[config.mk]
export PLATFORM = ihp-sg13g2
export DESIGN_NAME = imem_loader_flat
export DESIGN_NICKNAME = d
export VERILOG_FILES = /design/src/rtl/imem_loader_pkg.sv /design/src/rtl/imem_loader_if.sv /design/src/rtl/imem_loader_sum.sv /design/src/rtl/imem_loader.sv /design/src/flat_wrapper.sv
export SDC_FILE = /design/constraint.sdc
export NUM_CORES = 1
export LEC_CHECK = 0
export BUFFER_PORTS_ARGS = -buffer_cell sg13g2_buf_2
export CORE_MARGIN = 30
export CORE_UTILIZATION = 47
export CTS_CLUSTER_SIZE = 5
export DETAILED_ROUTE_END_ITERATION = 10
export PLACE_DENSITY = 0.73
export SLEW_MARGIN = 10
export SYNTH_ARGS = -nofsm -noshare
export SYNTH_HDL_FRONTEND = slang
export SYNTH_HIERARCHICAL = 1
export SYNTH_SLANG_ARGS = --single-unit
[constraint.sdc]
create_clock -name i_clk -period 1.4 [get_ports i_clk]
set_input_delay 0 -clock i_clk [delete_from_list [all_inputs] [get_ports i_clk]]
set_output_delay 0 -clock i_clk [all_outputs]
set_load 0.005 [all_outputs]
[src/rtl/imem_loader_pkg.sv]
// Shared constants for the instruction-memory loader: FSM encodings and default sizing.
// Optional checksum support is enabled with IMEM_LOADER_CHECKSUM_EN.
package imem_loader_pkg;

  localparam int DATA_W       = 32;
  localparam int ADDR_W_DEF   = 10;
  localparam int DEPTH_DEF    = 1024;
  localparam int HOLD_CYC_DEF = 4;

  localparam logic [1:0] ST_IDLE = 2'd0;
  localparam logic [1:0] ST_LOAD = 2'd1;
  localparam logic [1:0] ST_HOLD = 2'd2;
  localparam logic [1:0] ST_RUN  = 2'd3;

endpackage

[src/rtl/imem_loader_if.sv]
// Host-to-loader stream, instruction-memory write port and processor control bundle.
// Checksum signals exist only when IMEM_LOADER_CHECKSUM_EN is defined.
interface imem_loader_if
  import imem_loader_pkg::*;
#(
  parameter int ADDR_W = ADDR_W_DEF
) ();

  logic              load_start;
  logic [ADDR_W:0]   load_count;
  logic              in_valid;
  logic [DATA_W-1:0] in_data;
  logic              in_ready;
  logic              mem_we;
  logic [ADDR_W-1:0] mem_addr;
  logic [DATA_W-1:0] mem_wdata;
  logic              cpu_reset_n;
  logic              busy;
  logic              done;
  logic              error;
`ifdef IMEM_LOADER_CHECKSUM_EN
  logic [DATA_W-1:0] expected_sum;
  logic [DATA_W-1:0] checksum;
`endif

  modport master (
    output load_start, load_count, in_valid, in_data,
`ifdef IMEM_LOADER_CHECKSUM_EN
    output expected_sum,
    input  checksum,
`endif
    input  in_ready, mem_we, mem_addr, mem_wdata, cpu_reset_n, busy, done, error
  );

  modport slave (
    input  load_start, load_count, in_valid, in_data,
`ifdef IMEM_LOADER_CHECKSUM_EN
    input  expected_sum,
    output checksum,
`endif
    output in_ready, mem_we, mem_addr, mem_wdata, cpu_reset_n, busy, done, error
  );

endinterface

[src/rtl/imem_loader_sum.sv]
// Modulo-2^32 accumulator of accepted instruction words; used only with IMEM_LOADER_CHECKSUM_EN.
// Sum updates on the handshake edge, so it already includes a word in the cycle after acceptance.
module imem_loader_sum
  import imem_loader_pkg::*;
(
  input  logic              i_clk,
  input  logic              i_rst,
  input  logic              i_clr,
  input  logic              i_add_vld,
  input  logic [DATA_W-1:0] i_add_dat,
  output logic [DATA_W-1:0] o_sum
);

  logic [DATA_W-1:0] r_sum;

  always_ff @(posedge i_clk) begin
    if (i_rst || i_clr) begin
      r_sum <= '0;
    end else if (i_add_vld) begin
      r_sum <= r_sum + i_add_dat;
    end
  end

  assign o_sum = r_sum;

endmodule

[src/rtl/imem_loader.sv]
// Streams words into instruction memory and holds the processor in reset until HOLD_CYC cycles after the last write.
// Optional checksum verification before release is enabled with IMEM_LOADER_CHECKSUM_EN.
module imem_loader
  import imem_loader_pkg::*;
#(
  parameter int ADDR_W   = ADDR_W_DEF,
  parameter int DEPTH    = DEPTH_DEF,
  parameter int HOLD_CYC = HOLD_CYC_DEF
) (
  input  logic         i_clk,
  input  logic         i_rst,
  imem_loader_if.slave bus
);

  localparam int              HOLD_W  = $clog2(HOLD_CYC + 1);
  localparam logic [ADDR_W:0] L_DEPTH = (ADDR_W + 1)'(DEPTH);

  logic [1:0]        r_state;
  logic [ADDR_W:0]   r_count;
  logic [ADDR_W-1:0] r_wcnt;
  logic [HOLD_W-1:0] r_hold;
  logic              r_mem_we;
  logic [ADDR_W-1:0] r_mem_addr;
  logic [DATA_W-1:0] r_mem_wdata;
  logic              r_cpu_reset_n;
  logic              r_done;
  logic              r_error;

  logic w_can_start;
  logic w_cnt_ok;
  logic w_start_ok;
  logic w_start_bad;
  logic w_hs;
  logic w_last;
  logic w_hold_end;

  assign w_can_start = (r_state == ST_IDLE) || (r_state == ST_RUN);
  assign w_cnt_ok    = (bus.load_count != '0) && (bus.load_count <= L_DEPTH);
  assign w_start_ok  = bus.load_start && w_can_start && w_cnt_ok;
  assign w_start_bad = bus.load_start && w_can_start && !w_cnt_ok;
  assign w_hs        = bus.in_valid && (r_state == ST_LOAD);
  assign w_last      = ({1'b0, r_wcnt} == (r_count - (ADDR_W + 1)'(1)));
  assign w_hold_end  = (r_hold == HOLD_W'(HOLD_CYC - 1));

`ifdef IMEM_LOADER_CHECKSUM_EN
  logic [DATA_W-1:0] r_exp_sum;
  logic [DATA_W-1:0] w_sum;

  imem_loader_sum u_sum (
    .i_clk     (i_clk),
    .i_rst     (i_rst),
    .i_clr     (w_start_ok),
    .i_add_vld (w_hs),
    .i_add_dat (bus.in_data),
    .o_sum     (w_sum)
  );

  assign bus.checksum = w_sum;

  always_ff @(posedge i_clk) begin
    if (i_rst) begin
      r_exp_sum <= '0;
    end else if (w_start_ok) begin
      r_exp_sum <= bus.expected_sum;
    end
  end
`endif

  always_ff @(posedge i_clk) begin
    if (i_rst) begin
      r_state       <= ST_IDLE;
      r_count       <= '0;
      r_wcnt        <= '0;
      r_hold        <= '0;
      r_mem_we      <= 1'b0;
      r_mem_addr    <= '0;
      r_mem_wdata   <= '0;
      r_cpu_reset_n <= 1'b0;
      r_done        <= 1'b0;
      r_error       <= 1'b0;
    end else begin
      r_mem_we <= 1'b0;
      case (r_state)
        ST_IDLE, ST_RUN: begin
          // A reload from RUN drops the processor back into reset immediately.
          if (w_start_ok) begin
            r_count       <= bus.load_count;
            r_wcnt        <= '0;
            r_error       <= 1'b0;
            r_cpu_reset_n <= 1'b0;
            r_done        <= 1'b0;
            r_state       <= ST_LOAD;
          end else if (w_start_bad) begin
            r_error <= 1'b1;
          end
        end
        ST_LOAD: begin
          if (w_hs) begin
            r_mem_we    <= 1'b1;
            r_mem_addr  <= r_wcnt;
            r_mem_wdata <= bus.in_data;
            r_wcnt      <= r_wcnt + 1'b1;
            if (w_last) begin
              r_hold  <= '0;
              r_state <= ST_HOLD;
            end
          end
        end
        ST_HOLD: begin
          if (w_hold_end) begin
`ifdef IMEM_LOADER_CHECKSUM_EN
            if (w_sum != r_exp_sum) begin
              r_error <= 1'b1;
              r_state <= ST_IDLE;
            end else begin
              r_cpu_reset_n <= 1'b1;
              r_done        <= 1'b1;
              r_state       <= ST_RUN;
            end
`else
            r_cpu_reset_n <= 1'b1;
            r_done        <= 1'b1;
            r_state       <= ST_RUN;
`endif
          end else begin
            r_hold <= r_hold + 1'b1;
          end
        end
        default: r_state <= ST_IDLE;
      endcase
    end
  end

  assign bus.in_ready    = (r_state == ST_LOAD);
  assign bus.busy        = (r_state == ST_LOAD) || (r_state == ST_HOLD);
  assign bus.mem_we      = r_mem_we;
  assign bus.mem_addr    = r_mem_addr;
  assign bus.mem_wdata   = r_mem_wdata;
  assign bus.cpu_reset_n = r_cpu_reset_n;
  assign bus.done        = r_done;
  assign bus.error       = r_error;

endmodule

[src/flat_wrapper.sv]
// flat-port wrapper written by rule: the top's interface ports become plain ports
module imem_loader_flat import imem_loader_pkg::*;
#(
  parameter int ADDR_W   = ADDR_W_DEF,
  parameter int DEPTH    = DEPTH_DEF,
  parameter int HOLD_CYC = HOLD_CYC_DEF
)
  (i_clk, i_rst, bus_load_start, bus_load_count, bus_in_valid, bus_in_data, bus_in_ready, bus_mem_we, bus_mem_addr, bus_mem_wdata, bus_cpu_reset_n, bus_busy, bus_done, bus_error);
  imem_loader_if #(.ADDR_W(ADDR_W)) bus_i ();
  input  logic i_clk;
  input  logic i_rst;
  input wire logic [$bits(bus_i.load_start)-1:0] bus_load_start;
  input wire logic [$bits(bus_i.load_count)-1:0] bus_load_count;
  input wire logic [$bits(bus_i.in_valid)-1:0] bus_in_valid;
  input wire logic [$bits(bus_i.in_data)-1:0] bus_in_data;
  output wire logic [$bits(bus_i.in_ready)-1:0] bus_in_ready;
  output wire logic [$bits(bus_i.mem_we)-1:0] bus_mem_we;
  output wire logic [$bits(bus_i.mem_addr)-1:0] bus_mem_addr;
  output wire logic [$bits(bus_i.mem_wdata)-1:0] bus_mem_wdata;
  output wire logic [$bits(bus_i.cpu_reset_n)-1:0] bus_cpu_reset_n;
  output wire logic [$bits(bus_i.busy)-1:0] bus_busy;
  output wire logic [$bits(bus_i.done)-1:0] bus_done;
  output wire logic [$bits(bus_i.error)-1:0] bus_error;
  assign bus_i.load_start = bus_load_start;
  assign bus_i.load_count = bus_load_count;
  assign bus_i.in_valid = bus_in_valid;
  assign bus_i.in_data = bus_in_data;
  assign bus_in_ready = bus_i.in_ready;
  assign bus_mem_we = bus_i.mem_we;
  assign bus_mem_addr = bus_i.mem_addr;
  assign bus_mem_wdata = bus_i.mem_wdata;
  assign bus_cpu_reset_n = bus_i.cpu_reset_n;
  assign bus_busy = bus_i.busy;
  assign bus_done = bus_i.done;
  assign bus_error = bus_i.error;
  imem_loader #(.ADDR_W(ADDR_W), .DEPTH(DEPTH), .HOLD_CYC(HOLD_CYC)) u_core (.i_clk(i_clk), .i_rst(i_rst), .bus(bus_i));
endmodule
[ihp-sg13g2_excerpts/config.mk]
# From ihp-sg13g2/config.mk (excerpt)
# A value set with ?= is a default, which the design's own settings replace.
export DONT_USE_CELLS += \
sg13g2_lgcp_1 \
sg13g2_sighold \
sg13g2_slgcp_1 \
sg13g2_dfrbp_2
export IO_PLACER_V ?= Metal2
export IO_PLACER_H ?= Metal3
export CORE_MARGIN ?= 17.5
export PLACE_DENSITY ?= 0.65
export MIN_ROUTING_LAYER    ?= Metal2
export MAX_ROUTING_LAYER    ?= Metal5
[ihp-sg13g2_excerpts/tech.lef]
# From ihp-sg13g2/lef/sg13g2_tech.lef (excerpt)
LAYER Metal1
  TYPE ROUTING ;
  DIRECTION HORIZONTAL ;
  PITCH 0.42 ;
  WIDTH 0.16 ;
END Metal1
LAYER Metal2
  TYPE ROUTING ;
  DIRECTION VERTICAL ;
  PITCH 0.48 ;
  WIDTH 0.20 ;
END Metal2
LAYER Metal3
  TYPE ROUTING ;
  DIRECTION HORIZONTAL ;
  PITCH 0.42 ;
  WIDTH 0.20 ;
END Metal3
LAYER Metal4
  TYPE ROUTING ;
  DIRECTION VERTICAL ;
  PITCH 0.48 ;
  WIDTH 0.20 ;
END Metal4
LAYER Metal5
  TYPE ROUTING ;
  DIRECTION HORIZONTAL ;
  PITCH 0.42 ;
  WIDTH 0.20 ;
END Metal5
# From ihp-sg13g2/lef/sg13g2_stdcell.lef (excerpt)
SITE CoreSite
  CLASS CORE ;
  SIZE 0.48 BY 3.78 ;
END CoreSite
[ihp-sg13g2_excerpts/setRC.tcl]
# From ihp-sg13g2/setRC.tcl (excerpt)
# Resistance in kohm and capacitance in pF, per um of wire. Final timing uses extracted values instead.
set_layer_rc -layer Metal2 -resistance 2.53519E-03 -capacitance 1.69121E-04
set_layer_rc -layer Metal3 -resistance 1.54329E-03 -capacitance 1.82832E-04
set_layer_rc -layer Metal4 -resistance 6.31424E-04 -capacitance 1.66454E-04
set_layer_rc -layer Metal5 -resistance 6.84051E-04 -capacitance 8.57431E-05
set_wire_rc -signal -resistance 2.07259E-03 -capacitance 1.73072E-04
set_wire_rc -clock -resistance 2.48603E-03 -capacitance 1.44812E-04
[ihp-sg13g2_excerpts/cells.lib]
/* An excerpt, not the whole library; the values are those that the flow read. Cells: for some kinds
   of gate, the type with the most instances after synthesis of run 1. It also covers part of the
   worst setup path after synthesis of run 1. Some of that path's arcs have their delay table, with
   only the index points near the path's slews and loads. Further tables are examples, with their
   first few index points only. Other cells, attributes and tables are omitted. */
/* ihp-sg13g2/lib/sg13g2_stdcell_typ_1p20V_25C.lib */
library (sg13g2_stdcell_typ_1p20V_25C) {
  delay_model : table_lookup;
  capacitive_load_unit (1,pf);
  leakage_power_unit : "1pW";
  time_unit : "1ns";
  voltage_unit : "1V";
  input_threshold_pct_fall : 50;
  input_threshold_pct_rise : 50;
  nom_temperature : 25;
  nom_voltage : 1.2;
  output_threshold_pct_fall : 50;
  output_threshold_pct_rise : 50;
  slew_lower_threshold_pct_fall : 20;
  slew_lower_threshold_pct_rise : 20;
  slew_upper_threshold_pct_fall : 80;
  slew_upper_threshold_pct_rise : 80;
  operating_conditions (sg13g2_stdcell_typ_1p20V_25C) {
    process : 1;
    temperature : 25;
    voltage : 1.2;
  }
  lu_table_template (TIMING_DELAY_7x7ds1) {
    variable_1 : input_net_transition;
    variable_2 : total_output_net_capacitance;
  }
  power_lut_template (passive_POWER_7x1ds1) {
    variable_1 : input_transition_time;
  }
  cell (sg13g2_a21oi_1) {
    area : 9.072;
    cell_leakage_power : 114.477;
    pin (Y) {
      direction : "output";
      function : "!((A1*A2)+B1)";
    }
    pin (A1) {
      direction : "input";
      capacitance : 0.00301392;
      rise_capacitance : 0.00298592;
      fall_capacitance : 0.00304192;
    }
    pin (A2) {
      direction : "input";
      capacitance : 0.00304949;
      rise_capacitance : 0.00309582;
      fall_capacitance : 0.00300316;
    }
    pin (B1) {
      direction : "input";
      capacitance : 0.00287829;
      rise_capacitance : 0.0029488;
      fall_capacitance : 0.00280779;
    }
  }
  cell (sg13g2_and4_1) {
    area : 14.5152;
    pin (X) {
      direction : "output";
      function : "(A*B*C*D)";
      timing () {
        related_pin : "D";
        timing_sense : positive_unate;
        timing_type : combinational;
        cell_rise (TIMING_DELAY_7x7ds1) {
          index_1 ("0.0186, 0.0966");
          index_2 ("0.001, 0.0234");
          values ( \
            "0.139669, 0.222515", \
            "0.167619, 0.250848" \
          );
        }
      }
    }
    pin (A) {
      direction : "input";
      capacitance : 0.00236977;
      rise_capacitance : 0.0023564;
      fall_capacitance : 0.00238314;
    }
    pin (B) {
      direction : "input";
      capacitance : 0.00249579;
      rise_capacitance : 0.00253026;
      fall_capacitance : 0.00246131;
    }
    pin (C) {
      direction : "input";
      capacitance : 0.00249119;
      rise_capacitance : 0.00253497;
      fall_capacitance : 0.00244741;
    }
    pin (D) {
      direction : "input";
      capacitance : 0.00249915;
      rise_capacitance : 0.00255237;
      fall_capacitance : 0.00244592;
    }
  }
  cell (sg13g2_dfrbpq_1) {
    area : 48.9888;
    cell_leakage_power : 510.516;
    pin (Q) {
      direction : "output";
      function : "IQ";
      timing () {
        related_pin : "CLK";
        timing_sense : non_unate;
        timing_type : rising_edge;
        cell_fall (TIMING_DELAY_7x7ds1) {
          index_1 ("0.0186, 0.0966");
          index_2 ("0.001, 0.0234");
          values ( \
            "0.154285, 0.209118", \
            "0.191894, 0.246853" \
          );
        }
      }
    }
    pin (CLK) {
      direction : "input";
      capacitance : 0.00276968;
      rise_capacitance : 0.00296935;
      fall_capacitance : 0.00253673;
      internal_power () {
        rise_power (passive_POWER_7x1ds1) {
          index_1 ("0.0186, 0.0966, 0.174");
          values ( \
            "0.0110468, 0.0106605, 0.0106869" \
          );
        }
      }
    }
    pin (D) {
      direction : "input";
      capacitance : 0.00141962;
      rise_capacitance : 0.00140953;
      fall_capacitance : 0.00142972;
    }
    pin (RESET_B) {
      direction : "input";
      capacitance : 0.00508666;
      rise_capacitance : 0.00509659;
      fall_capacitance : 0.00507838;
    }
    ff (IQ,IQN) {
      clear : "RESET_B'";
      clocked_on : "CLK";
      next_state : "D";
    }
  }
  cell (sg13g2_nand2_1) {
    area : 7.2576;
    cell_leakage_power : 81.2456;
    pin (Y) {
      direction : "output";
      function : "!(A*B)";
    }
    pin (A) {
      direction : "input";
      capacitance : 0.00288593;
      rise_capacitance : 0.00292764;
      fall_capacitance : 0.00284422;
    }
    pin (B) {
      direction : "input";
      capacitance : 0.00297812;
      rise_capacitance : 0.00309603;
      fall_capacitance : 0.0028602;
    }
  }
  cell (sg13g2_nor2_1) {
    area : 7.2576;
    cell_leakage_power : 82.9235;
    pin (Y) {
      direction : "output";
      function : "!(A+B)";
    }
    pin (A) {
      direction : "input";
      capacitance : 0.00304068;
      rise_capacitance : 0.00301218;
      fall_capacitance : 0.00306918;
    }
    pin (B) {
      direction : "input";
      capacitance : 0.00291906;
      rise_capacitance : 0.00299277;
      fall_capacitance : 0.00284534;
    }
  }
  cell (sg13g2_nor4_2) {
    area : 21.7728;
    pin (Y) {
      direction : "output";
      function : "!(A+B+C+D)";
      timing () {
        related_pin : "D";
        timing_sense : negative_unate;
        timing_type : combinational;
        cell_rise (TIMING_DELAY_7x7ds1) {
          index_1 ("0.0186, 0.0966, 0.174");
          index_2 ("0.001, 0.0468");
          values ( \
            "0.0622659, 0.339914", \
            "0.0865372, 0.365531", \
            "0.10441, 0.392836" \
          );
        }
      }
    }
    pin (A) {
      direction : "input";
      capacitance : 0.00575888;
      rise_capacitance : 0.00569235;
      fall_capacitance : 0.0058254;
    }
    pin (B) {
      direction : "input";
      capacitance : 0.00571716;
      rise_capacitance : 0.00569981;
      fall_capacitance : 0.0057345;
    }
    pin (C) {
      direction : "input";
      capacitance : 0.00567206;
      rise_capacitance : 0.00570015;
      fall_capacitance : 0.00564397;
    }
    pin (D) {
      direction : "input";
      capacitance : 0.00553397;
      rise_capacitance : 0.00571868;
      fall_capacitance : 0.00534926;
    }
  }
  cell (sg13g2_o21ai_1) {
    area : 9.072;
    pin (Y) {
      direction : "output";
      function : "!((A1+A2)*B1)";
      timing () {
        related_pin : "A1";
        timing_sense : negative_unate;
        timing_type : combinational;
        cell_fall (TIMING_DELAY_7x7ds1) {
          index_1 ("0.0186, 0.0966, 0.174");
          index_2 ("0.001, 0.0234");
          values ( \
            "0.0463427, 0.141384", \
            "0.0732122, 0.176555", \
            "0.089886, 0.206298" \
          );
        }
      }
    }
    pin (A1) {
      direction : "input";
      capacitance : 0.00337155;
      rise_capacitance : 0.00346418;
      fall_capacitance : 0.00327892;
    }
    pin (A2) {
      direction : "input";
      capacitance : 0.0033406;
      rise_capacitance : 0.00352754;
      fall_capacitance : 0.00315366;
    }
    pin (B1) {
      direction : "input";
      capacitance : 0.00320963;
      rise_capacitance : 0.00329962;
      fall_capacitance : 0.00311964;
    }
  }
  cell (sg13g2_or4_1) {
    area : 14.5152;
    pin (X) {
      direction : "output";
      function : "(A+B+C+D)";
      timing () {
        related_pin : "A";
        timing_sense : positive_unate;
        timing_type : combinational;
        cell_fall (TIMING_DELAY_7x7ds1) {
          index_1 ("0.0186, 0.0966, 0.174");
          index_2 ("0.001, 0.0234");
          values ( \
            "0.186325, 0.273292", \
            "0.21251, 0.299456", \
            "0.231399, 0.318971" \
          );
        }
      }
    }
    pin (A) {
      direction : "input";
      capacitance : 0.00258785;
      rise_capacitance : 0.00260102;
      fall_capacitance : 0.00257468;
    }
    pin (B) {
      direction : "input";
      capacitance : 0.00249715;
      rise_capacitance : 0.00253225;
      fall_capacitance : 0.00246206;
    }
    pin (C) {
      direction : "input";
      capacitance : 0.00246439;
      rise_capacitance : 0.00251537;
      fall_capacitance : 0.00241342;
    }
    pin (D) {
      direction : "input";
      capacitance : 0.00238229;
      rise_capacitance : 0.00248657;
      fall_capacitance : 0.00227801;
    }
  }
}
# The excerpt's cells in the synthesized netlist of run 1
[synth_cell_usage] cell="nand2_1" count=118 area_um2=856.4
[synth_cell_usage] cell="dfrbpq_1" count=71 area_um2=3478.2
[synth_cell_usage] cell="a21oi_1" count=61 area_um2=553.4
[synth_cell_usage] cell="nor2_1" count=27 area_um2=196.0
[synth_cell_usage] cell="nor4_2" count=5 area_um2=108.9
[synth_cell_usage] cell="or4_1" count=4 area_um2=58.1
[synth_cell_usage] cell="o21ai_1" count=3 area_um2=27.2
[synth_cell_usage] cell="and4_1" count=2 area_um2=29.0
[synth_cell_usage] cell="other types (24)" count=99 area_um2=1005.0
[synth_cell_usage] cell="all cells" count=390 area_um2=6312.1

# Cell delays on the worst setup path before layout of run 1
# Ideal clock, no wire load.
[synth_path_start] path_type="register -> register" launch_clk_at_ns=0.0000
[synth_arcs] cell="dfrbpq_1" arc="CLK to Q" edge_in_out="rise to fall" in_slew_ns=0.0000 load_pF=0.0222 arc_delay_ns=0.1971 t_out_ns=0.1971
[synth_arcs] cell="or4_1" arc="A to X" edge_in_out="fall to fall" in_slew_ns=0.0752 load_pF=0.0110 arc_delay_ns=0.2442 t_out_ns=0.4413
[synth_arcs] cell="nor4_2" arc="D to Y" edge_in_out="fall to rise" in_slew_ns=0.0677 load_pF=0.0051 arc_delay_ns=0.1024 t_out_ns=0.5437
[synth_arcs] cell="mux2_1" arc="S to X" edge_in_out="rise to fall" in_slew_ns=0.1094 load_pF=0.0058 arc_delay_ns=0.1898 t_out_ns=0.7335
[synth_arcs] cell="nor3_1" arc="B to Y" edge_in_out="fall to rise" in_slew_ns=0.0439 load_pF=0.0026 arc_delay_ns=0.0933 t_out_ns=0.8268
[synth_arcs] cell="and4_1" arc="D to X" edge_in_out="rise to rise" in_slew_ns=0.0784 load_pF=0.0098 arc_delay_ns=0.1940 t_out_ns=1.0208
[synth_arcs] cell="o21ai_1" arc="A1 to Y" edge_in_out="rise to fall" in_slew_ns=0.0654 load_pF=0.0014 arc_delay_ns=0.0644 t_out_ns=1.0852
[synth_path_end] arrival_ns=1.0852 required_ns=1.2772 setup_slack_ns=0.1920

==> results of run 1 <==
[worst paths after layout]
path                      from                        to
min reg2reg   u_core/bus.error          u_core/bus.error
min            bus_in_data[27]  u_core/bus.mem_wdata[27]
max reg2reg  u_core/r_count[1]         u_core/r_state[0]
max          u_core/r_count[1]         u_core/r_state[0]
[synthesized netlist by cell type (2+ instances only)]
library cell  count  area, um2
nor4_2            5        109
o21ai_1           3       27.2
or3_1             3       38.1
nor4_1            2       21.8
a21oi_1          61        553
dfrbpq_1         71       3480
and3_1            3       38.1
nor2_1           27        196
xor2_1            4       58.1
nand2b_1          2       18.1
nor2b_1           6       54.4
or4_1             4       58.1
a22oi_1           5       54.2
inv_1            14       76.2
nand4_1           4       43.5
and4_1            2       29.0
nand2_1         118        856
nand3_1           6       54.4
a221oi_1          3       43.5
nor3_1            6       54.4
buf_1            17        123
buf_4             2       29.0
xnor2_1          13        189
[registers in the layout, indices dropped and copies added, names as in the netlist]
name and cells:
u_core/r_wcnt 10, u_core/bus.done 1, u_core/bus.error 1, u_core/r_state 2, u_core/bus.mem_we 1, u_core/r_hold 3, u_core/bus.mem_wdata 32, u_core/bus.mem_addr 10
u_core/r_count 11
[logic make-up after synthesis]
family | synth area share [%]
and+or+nand+nor | 25.9
AOI/OAI and AO/OA | 10.7
DFF | 55.1
buffers and inverters | 3.94
xor gates and xnor gates | 3.91
muxes | 0.287
other | 0.115
[critical path, stage by stage, from the launching register on]
cell and delay, ns:
dfrbpq_1 0.23, or3_1 0.23, buf_1 0.10, or4_1 0.20, nand4_1 0.07, nor2b_1 0.14, and4_1 0.19, a221oi_1 0.07
[metal layers]
metal   global-route usage [%]  up-vias
Metal1                       -     1780
Metal2                    16.5     1499
Metal3                    9.94       42
Metal4                       0        0
Metal5                       0        -
[area by class of cell]
type                            count  area, um2
Sequential cell                    71       3480
Inverter                           15       87.1
Tie cell                           71        515
Clock buffer                       17        392
Timing Repair Buffer              177       1930
Clock inverter                      9       49.0
Multi-Input combinational cell    283       2590
Fill cell                         624       4030
[stage by stage]
| step | worst slack, ns | util (%) | cell area [um2] | std cells | power, mW |
|---|---|---|---|---|---|
| after floorplan | 0.192 | - | 6820 | 460 | 3.02 |
| after global placement | 0.137 | 59.6 | 7780 | 565 | 3.14 |
| after detailed placement | 0.0825 | 59.6 | 7780 | 565 | 3.15 |
| after CTS | 0.0270 | 68.8 | 8990 | 638 | 4.66 |
| after global routing | -0.0179 | 69.2 | 9040 | 643 | 4.80 |
| final | 0.0565 | 69.2 | 9040 | 643 | 4.64 |
[power groups by stage]
stage | combinational, mW | clock [mW] | sequential [mW]
6_report | 0.388 | 1.42 | 2.83
3_3_place_gp | 0.289 | 0 | 2.85
4_1_cts | 0.373 | 1.46 | 2.83
3_5_place_dp | 0.294 | 0 | 2.86
2_1_floorplan | 0.165 | 0 | 2.85
5_1_grt | 0.425 | 1.54 | 2.83
[repair_timing]
| action | 4_1_cts | 5_1_grt |
|---|---|---|
| gates resized for setup | 0 | 5 |
| endpoints found under the hold margin | 54 | 0 |
| hold buffers | 47 | 0 |
| setup endpoints to repair | 0 | 12 |
| setup buffers | 0 | 5 |
==> reports/summary.txt, run 1 <==
sequential share of the synthesized area - 55.1%
pins over their fanout limit - 1
Sw Ratio - 16.3%
Synth Warn # - 4
total of max-cap violations - 0
crit share post-route - 96.0%
Mapped Area - 6310 um2
skew final - 0.00230 ns
worst reg2reg setup slack - 0.06 ns
# DRC - 0
commonest non-fill, non-tap cell in the layout - nand2_1
Hold Slack - 0.216 ns
tap cell count - 0
Int Power - 3.88 mW
# IOs - 95
post-synthesis cell type count - 32
largest net degree at the start of global routing - 17
DR vias/cell - 5.16
status - finished with violations
failing checks - max-fanout violations
initial core utilization - 48.3%
row count - 30
Final Hold Vio Count - 0
first-pass GRT wire length - 22600 um
Cell Pwr Density - 514 nW/um2
Avg Cell Area, Syn - 16.2 um2
Clock Sinks - 71
port bufs - 94
WL Metal2 - 8260 um
Inserted Clock Buffers - 17
dpl hpwl - 11000 um
CTS H-tree depth - 4
kind of start point of the critical path - flip-flop
Area growth syn-to-layout - 43.2%
clock power share - 30.7%
Gate power share - 8.4%
WL final - 14600 um
NumNets Final - 683
Final ANT Viol Nets - 0
layout cell share with drive strength beyond 1 - 20.2%
initial antenna violation count - 0
Setup Crit Path Kind - reg -> reg
Die Span Y - 176 um
Setup violations, final - 0
worst min-delay path class - in -> reg
Pre-Repair DR Iteration Count - 4
CP arrival - 1.54 ns
Yosys reg bits - 71
CTS tree - built
area of the die - 30900 um2
CTS clk-pin slew, worst paths - 0.03 ns
Slew Viols, Final - 0
CTS max path bufs - 2
top layer in use - Metal4
Metal3 wire len - 6160 um
total gr overflow - 0
setup_tns - 0 ns
DRT iter0 DRCs - 159
hold path cells - 4
Critical Path Sink Type - flip-flop
RSZ-0062 raised after global routing - yes
most frequent cells in the layout - 117 x nand2_1, 97 x buf_2, 71 x tiehi
Reg power frac - 60.9%
worst skew pair latency - 0.33 ns
vias in the first global route - 3389
die width - 176 um
Max-slew headroom - 91.5%
Leakage - 312 nW
Critical Path Fanout Max - 6
Metal4 wire length - 181 um
Psw - 0.756 mW
reg2reg path depth - 7
Mapped Cells - 390
GRT Total Usage - 6.43%
diodes inserted - 0
Final Critical Period - 1.34 ns
Worst Tran Pin Value - 0.213 ns
via count - 3321
worst vdd rail ir drop - 8.96 mV
routed len/inst - 22.7 um
Max Clock Freq - 744 MHz
GP Congestion - 0.561
root buf cell - buf_4
core outline area - 13100 um2
required time worst endpoint - 1.60 ns
Most used DFF post-synth - dfrbpq_1
Note: power is estimated with default switching activity, not from simulation.
==> run 2: changes to the inputs <==
--- a/config.mk
+++ b/config.mk
@@ -8,6 +8,7 @@
 export BUFFER_PORTS_ARGS = -buffer_cell sg13g2_buf_2
 export CORE_MARGIN = 30
 export CORE_UTILIZATION = 47
+export CTS_BUF_LIST = sg13g2_buf_2
 export CTS_CLUSTER_SIZE = 5
 export DETAILED_ROUTE_END_ITERATION = 10
 export PLACE_DENSITY = 0.73
==> reports/summary.txt, run 2 (synthesized netlist as in run 1, its figures left out) <==
status - finished with violations
failing checks - max-fanout violations
diodes inserted - 0 (unchanged)
Psw - 0.660 mW (-13%)
skew final - 0.00760 ns (+0.00529 ns)
setup_tns - 0 ns (unchanged)
vias in the first global route - 3395 (+0.18%)
r2r startpoint - u_core/r_count[3]
most frequent cells in the layout - 117 x nand2_1, 114 x buf_2, 71 x tiehi
port bufs - 94 (unchanged)
RSZ-0062 raised after global routing - yes
Pre-Repair DR Iteration Count - 4 (unchanged)
# IOs - 95 (unchanged)
Setup violations, final - 0 (unchanged)
Worst Tran Pin Value - 0.216 ns (+0.00315 ns)
kind of start point of the critical path - input port
crit share post-route - 97.7% (+1.7 points)
Placed Cells - 565 (unchanged)
dpl hpwl - 11000 um (unchanged)
clock power share - 18.1% (-13 points)
Inserted Clock Buffers - 17 (unchanged)
Critical Path Max Stage Delay - 0.36 ns (+0.13 ns)
CP arrival - 1.57 ns (+0.03 ns)
Gate power share - 9.9% (+1.5 points)
first-pass GRT wire length - 22500 um (-0.28%)
Cell Pwr Density - 444 nW/um2 (-14%)
Final Hold Vio Count - 0 (unchanged)
Slew Viols, Final - 0 (unchanged)
GRT Total Usage - 6.43% (about the same)
pins over their fanout limit - 1 (unchanged)
area of the die - 30900 um2 (unchanged)
Int Power - 3.24 mW (-17%)
row count - 30 (unchanged)
total of max-cap violations - 0 (unchanged)
Critical Path Fanout Max - 8 (+2)
via count - 3305 (-0.48%)
Sw Ratio - 16.9% (+0.62 points)
tap cell count - 0 (unchanged)
CTS tree - built
post-route insts no fill - 641 (-0.31%)
GP Congestion - 0.561 (unchanged)
Critical Path Sink Type - flip-flop
number of fillers in the final layout - 648 (+3.8%)
Largest register FFs - 32 (unchanged)
DR vias/cell - 5.16 (-0.17%)
worst vdd rail ir drop - 8.89 mV (-0.71%)
Place WS - 0.0825 ns (unchanged)
Worst Min Path Start - bus_in_data[27]
Die Span Y - 176 um (unchanged)
# DRC - 0 (unchanged)
crit-path cells - dlygate4sd3_1 > buf_2 > nor4_2 > nand3_1 > xnor2_1 > or2_2 > nand2_1 > buf_2 > nor2_1
final design utilization - 67.3% (-1.9 points)
routed len/inst - 22.6 um (-0.46%)
reg2reg path depth - 7 (unchanged)
Final ANT Viol Nets - 0 (unchanged)
die width - 176 um (unchanged)
largest net degree at the start of global routing - 17 (unchanged)
worst skew pair latency - 0.33 ns (about the same)
CTS H-tree depth - 4 (unchanged)
reg2reg end - u_core/r_state[0]
Worst setup startpoint - bus_load_count[6]
WL final - 14500 um (-0.77%)
Worst Path Buf+Inv - 3 (+2)
Max Clock Freq - 731 MHz (-1.7%)
Area growth syn-to-layout - 39.2%
CP max-delay cell - dlygate4sd3_1
CTS clk-pin slew, worst paths - 0.06 ns (+0.03 ns)
initial core utilization - 48.3% (unchanged)
required time worst endpoint - 1.60 ns (about the same)
Clock Sinks - 71 (unchanged)
root buf cell - buf_2
initial antenna violation count - 0 (unchanged)
Top delay family on crit path - simple AND/OR/NAND/NOR gates
NumNets Final - 681 (-0.29%)
total gr overflow - 0 (unchanged)
Setup Crit Path Kind - in -> reg
worst min-delay path class - in -> reg
CTS max path bufs - 2 (unchanged)
Final Critical Period - 1.37 ns (+0.0239 ns)
core outline area - 13100 um2 (unchanged)
post-layout worst setup margin - 0.0327 ns (-0.0239 ns)
commonest non-fill, non-tap cell in the layout - nand2_1
WP depth - 9 (+2)
DRT iter0 DRCs - 131 (-18%)
worst reg2reg setup slack - 0.08 ns (+0.02 ns)
layout cell share with drive strength beyond 1 - 20.4% (+0.22 points)
Worst path most repeated cell - buf_2
Leakage - 318 nW (+1.9%)
CP Capture Point - u_core/r_wcnt[8]
Max-slew headroom - 91.4% (-0.13 points)
Reg power frac - 72.0% (+11 points)
[run 2: what timing repair did]
action	CTS	global route
setup endpoints to repair	0	13
setup buffers	0	3
resized for setup	0	6
endpoints found under the hold margin	54	0
hold buffers	47	0
[run 2: layer usage]
metal	wire length (um)	GRT usage (%)	vias to the layer above
Metal1	-	-	1770
Metal2	8150	16.4	1488
Metal3	6160	10.0	47
Metal4	180	0	0
Metal5	0	0	-
[run 2: power groups by stage]
| stage | clock (mW) | combinational (mW) | sequential [mW] |
|---|---|---|---|
| 2_1_floorplan | 0 | 0.165 | 2.85 |
| 3_3_place_gp | 0 | 0.289 | 2.85 |
| 3_5_place_dp | 0 | 0.294 | 2.86 |
| 4_1_cts | 0.734 | 0.373 | 2.80 |
| 5_1_grt | 0.811 | 0.424 | 2.80 |
| 6_report | 0.706 | 0.387 | 2.81 |
[run 2: worst min-delay path by stage]
stage          slack (ns)                        to  depth (start not counted)
2_1_floorplan        0.11   u_core/bus.mem_wdata[0]                          2
3_3_place_gp         0.17  u_core/bus.mem_wdata[17]                          3
3_5_place_dp         0.18  u_core/bus.mem_wdata[17]                          3
4_1_cts              0.20  u_core/bus.mem_wdata[27]                          4
5_1_grt              0.17   u_core/bus.mem_wdata[9]                          4
6_report             0.22  u_core/bus.mem_wdata[27]                          4
[run 2: area by class of cell]
type                    count  area, um2  area share, %
tie cells                  71        515           5.86
repair buffers            175       1910           21.8
multi-input cells         283       2590           29.5
clock inverters             9       49.0          0.557
clock buffers              17        154           1.75
flip-flops and latches     71       3480           39.6
inverters                  15       87.1          0.991
[run 2: metrics by stage]
stage	total power [mW]	hold slack (ns)	instance area, um2
floorplan	3.02	0.106	6820
global placement	3.14	0.171	7780
detailed placement	3.15	0.177	7780
CTS	3.91	0.201	8750
global route	4.04	0.169	8790
finish	3.90	0.218	8790
[run 2: worst min-delay path: cells and delay by family]
family          cells  cell delay [ns]
compound gates      1             0.05
simple gates        1             0.03
buf+inv             2             0.43
==> run 3: changes to the inputs <==
--- a/config.mk
+++ b/config.mk
@@ -8,7 +8,7 @@
 export BUFFER_PORTS_ARGS = -buffer_cell sg13g2_buf_2
 export CORE_MARGIN = 30
 export CORE_UTILIZATION = 47
-export CTS_BUF_LIST = sg13g2_buf_2
+export CTS_BUF_LIST = sg13g2_buf_4
 export CTS_CLUSTER_SIZE = 5
 export DETAILED_ROUTE_END_ITERATION = 10
 export PLACE_DENSITY = 0.73
==> constraint.sdc (replaced) <==
create_clock -name i_clk -period 1.3 [get_ports i_clk]
set_input_delay 0 -clock i_clk [delete_from_list [all_inputs] [get_ports i_clk]]
set_output_delay 0 -clock i_clk [all_outputs]
set_load 0.005 [all_outputs]
==> reports/summary.txt, run 3 (synthesized netlist as in run 1, its figures left out) <==
Area growth syn-to-layout - 41.8%
GP Congestion - 0.564 (+0.48%)
Leakage - 307 nW (-3.4%)
Design Area, Final - 8950 um2 (+1.9%)
die width - 176 um (unchanged)
pins over their fanout limit - 1 (unchanged)
Inserted Clock Buffers - 17 (unchanged)
core outline area - 13100 um2 (unchanged)
Setup Crit Path Kind - reg -> reg
Post-DP Area - 7840 um2 (+0.75%)
commonest non-fill, non-tap cell in the layout - nand2_1
CTS tree - built
status - finished with violations
Pre-Repair DR Iteration Count - 4 (unchanged)
RSZ-0062 raised after global routing - yes
failing checks - max-fanout violations
kind of start point of the critical path - flip-flop
# DRC - 0 (unchanged)
first-pass GRT wire length - 22300 um (-1.2%)
layout cell share with drive strength beyond 1 - 20.9% (+0.45 points)
Critical Path Fanout Max - 4 (-4)
crit share post-route - 98.1%
CP arrival - 1.44 ns (-0.13 ns)
# IOs - 95 (unchanged)
worst min-delay path class - in -> reg
CTS max path bufs - 2 (unchanged)
CTS clk-pin slew, worst paths - 0.04 ns (-0.02 ns)
vias in the first global route - 3448 (+1.6%)
worst vdd rail ir drop - 8.08 mV (-9.2%)
DRT iter0 DRCs - 136 (+3.8%)
DR vias/cell - 5.25 (+1.7%)
routed len/inst - 22.2 um (-1.7%)
WL final - 14500 um (-0.18%)
root buf cell - buf_4
CTS H-tree depth - 4 (unchanged)
initial antenna violation count - 0 (unchanged)
total gr overflow - 0 (unchanged)
Slew Viols, Final - 0 (unchanged)
required time worst endpoint - 1.47 ns (-0.13 ns)
Place WS - 0.0434 ns (-0.0392 ns)
Final Critical Period - 1.28 ns
tap cell count - 0 (unchanged)
Max Clock Freq - 784 MHz
Max-slew headroom - 92.9% (+1.5 points)
largest net degree at the start of global routing - 17 (unchanged)
post-layout worst setup margin - 0.0245 ns (-0.00815 ns)
total of max-cap violations - 0 (unchanged)
Largest register FFs - 32 (unchanged)
Die Span Y - 176 um (unchanged)
skew final - 0.00698 ns (-0.000618 ns)
Final ANT Viol Nets - 0 (unchanged)
port bufs - 94 (unchanged)
Cell Pwr Density - 499 nW/um2 (+13%)
most frequent cells in the layout - 117 x nand2_1, 103 x buf_2, 71 x tiehi
GRT Total Usage - 6.36% (-0.073 points)
Worst Tran Pin Value - 0.179 ns (-0.0370 ns)
row count - 30 (unchanged)
worst skew pair latency - 0.29 ns (-0.04 ns)
NumNets Final - 691 (+1.5%)
area of the die - 30900 um2 (unchanged)
diodes inserted - 0 (unchanged)
Clock Sinks - 71 (unchanged)
Final Hold Vio Count - 0 (unchanged)
Setup violations, final - 0 (unchanged)
dpl hpwl - 10800 um (-1.7%)
initial core utilization - 48.3% (unchanged)
Critical Path Sink Type - flip-flop
via count - 3415 (+3.3%)
## run 3: cell types whose count changed in the layout (fill, tap and decap cells not counted), sizes merged
cell and delta:
dlygate4sd3 -1, buf +11
## run 3: critical path, cell delays in order (launching register included)
cell	delay (ns)
dfrbpq_2	0.21
or4_1	0.23
nor4_2	0.15
mux2_1	0.21
nor3_2	0.09
and4_1	0.19
o21ai_1	0.08
## run 3: final timing paths
check	start	to	slack, ns	cells after the start
max	u_core/r_count[5]	u_core/r_hold[1]	0.02	6
max reg2reg	u_core/r_count[5]	u_core/r_hold[1]	0.02	6
min reg2reg	u_core/bus.error	u_core/bus.error	0.29	2
min	bus_in_data[24]	u_core/bus.mem_wdata[24]	0.26	4
## run 3: timing repair
action | in CTS | in global routing
endpoints found under the hold margin | 47 | 0
gates resized for setup | 0 | 9
setup buffers | 0 | 4
hold buffers | 46 | 0
setup endpoints to repair | 0 | 18
## run 3: through the flow
step           total power [mW]  instances  utilization, %  TNS, ns  hold WS, ns
3_5_place_dp               3.39        575            60.0        0        0.173
5_1_grt                    4.64        651            68.5  -0.0516        0.233
2_1_floorplan              3.25        460               -        0        0.106
6_report                   4.47        651            68.5        0        0.261
3_3_place_gp               3.38        575            60.0        0        0.171
4_1_cts                    4.49        647            68.0        0        0.247
## run 3: layout make-up
type	count	area (um2)
Tie cell	71	515
Clock inverter	9	49.0
Clock buffer	17	247
Fill cell	636	4110
Sequential cell	71	3480
Timing Repair Buffer	185	1970
Inverter	15	87.1
Multi-Input combinational cell	283	2600
## run 3: power by group
part | switching [mW] | internal [mW]
combinational | 0.205 | 0.219
sequential | 0.0200 | 3.02
clock | 0.515 | 0.496
## run 3: layer usage
metal,vias to the layer above,track usage (%),wire (um)
Metal5,-,0,0
Metal4,0,0,419
Metal3,63,9.83,6180
Metal2,1549,16.3,7860
Metal1,1803,-,-
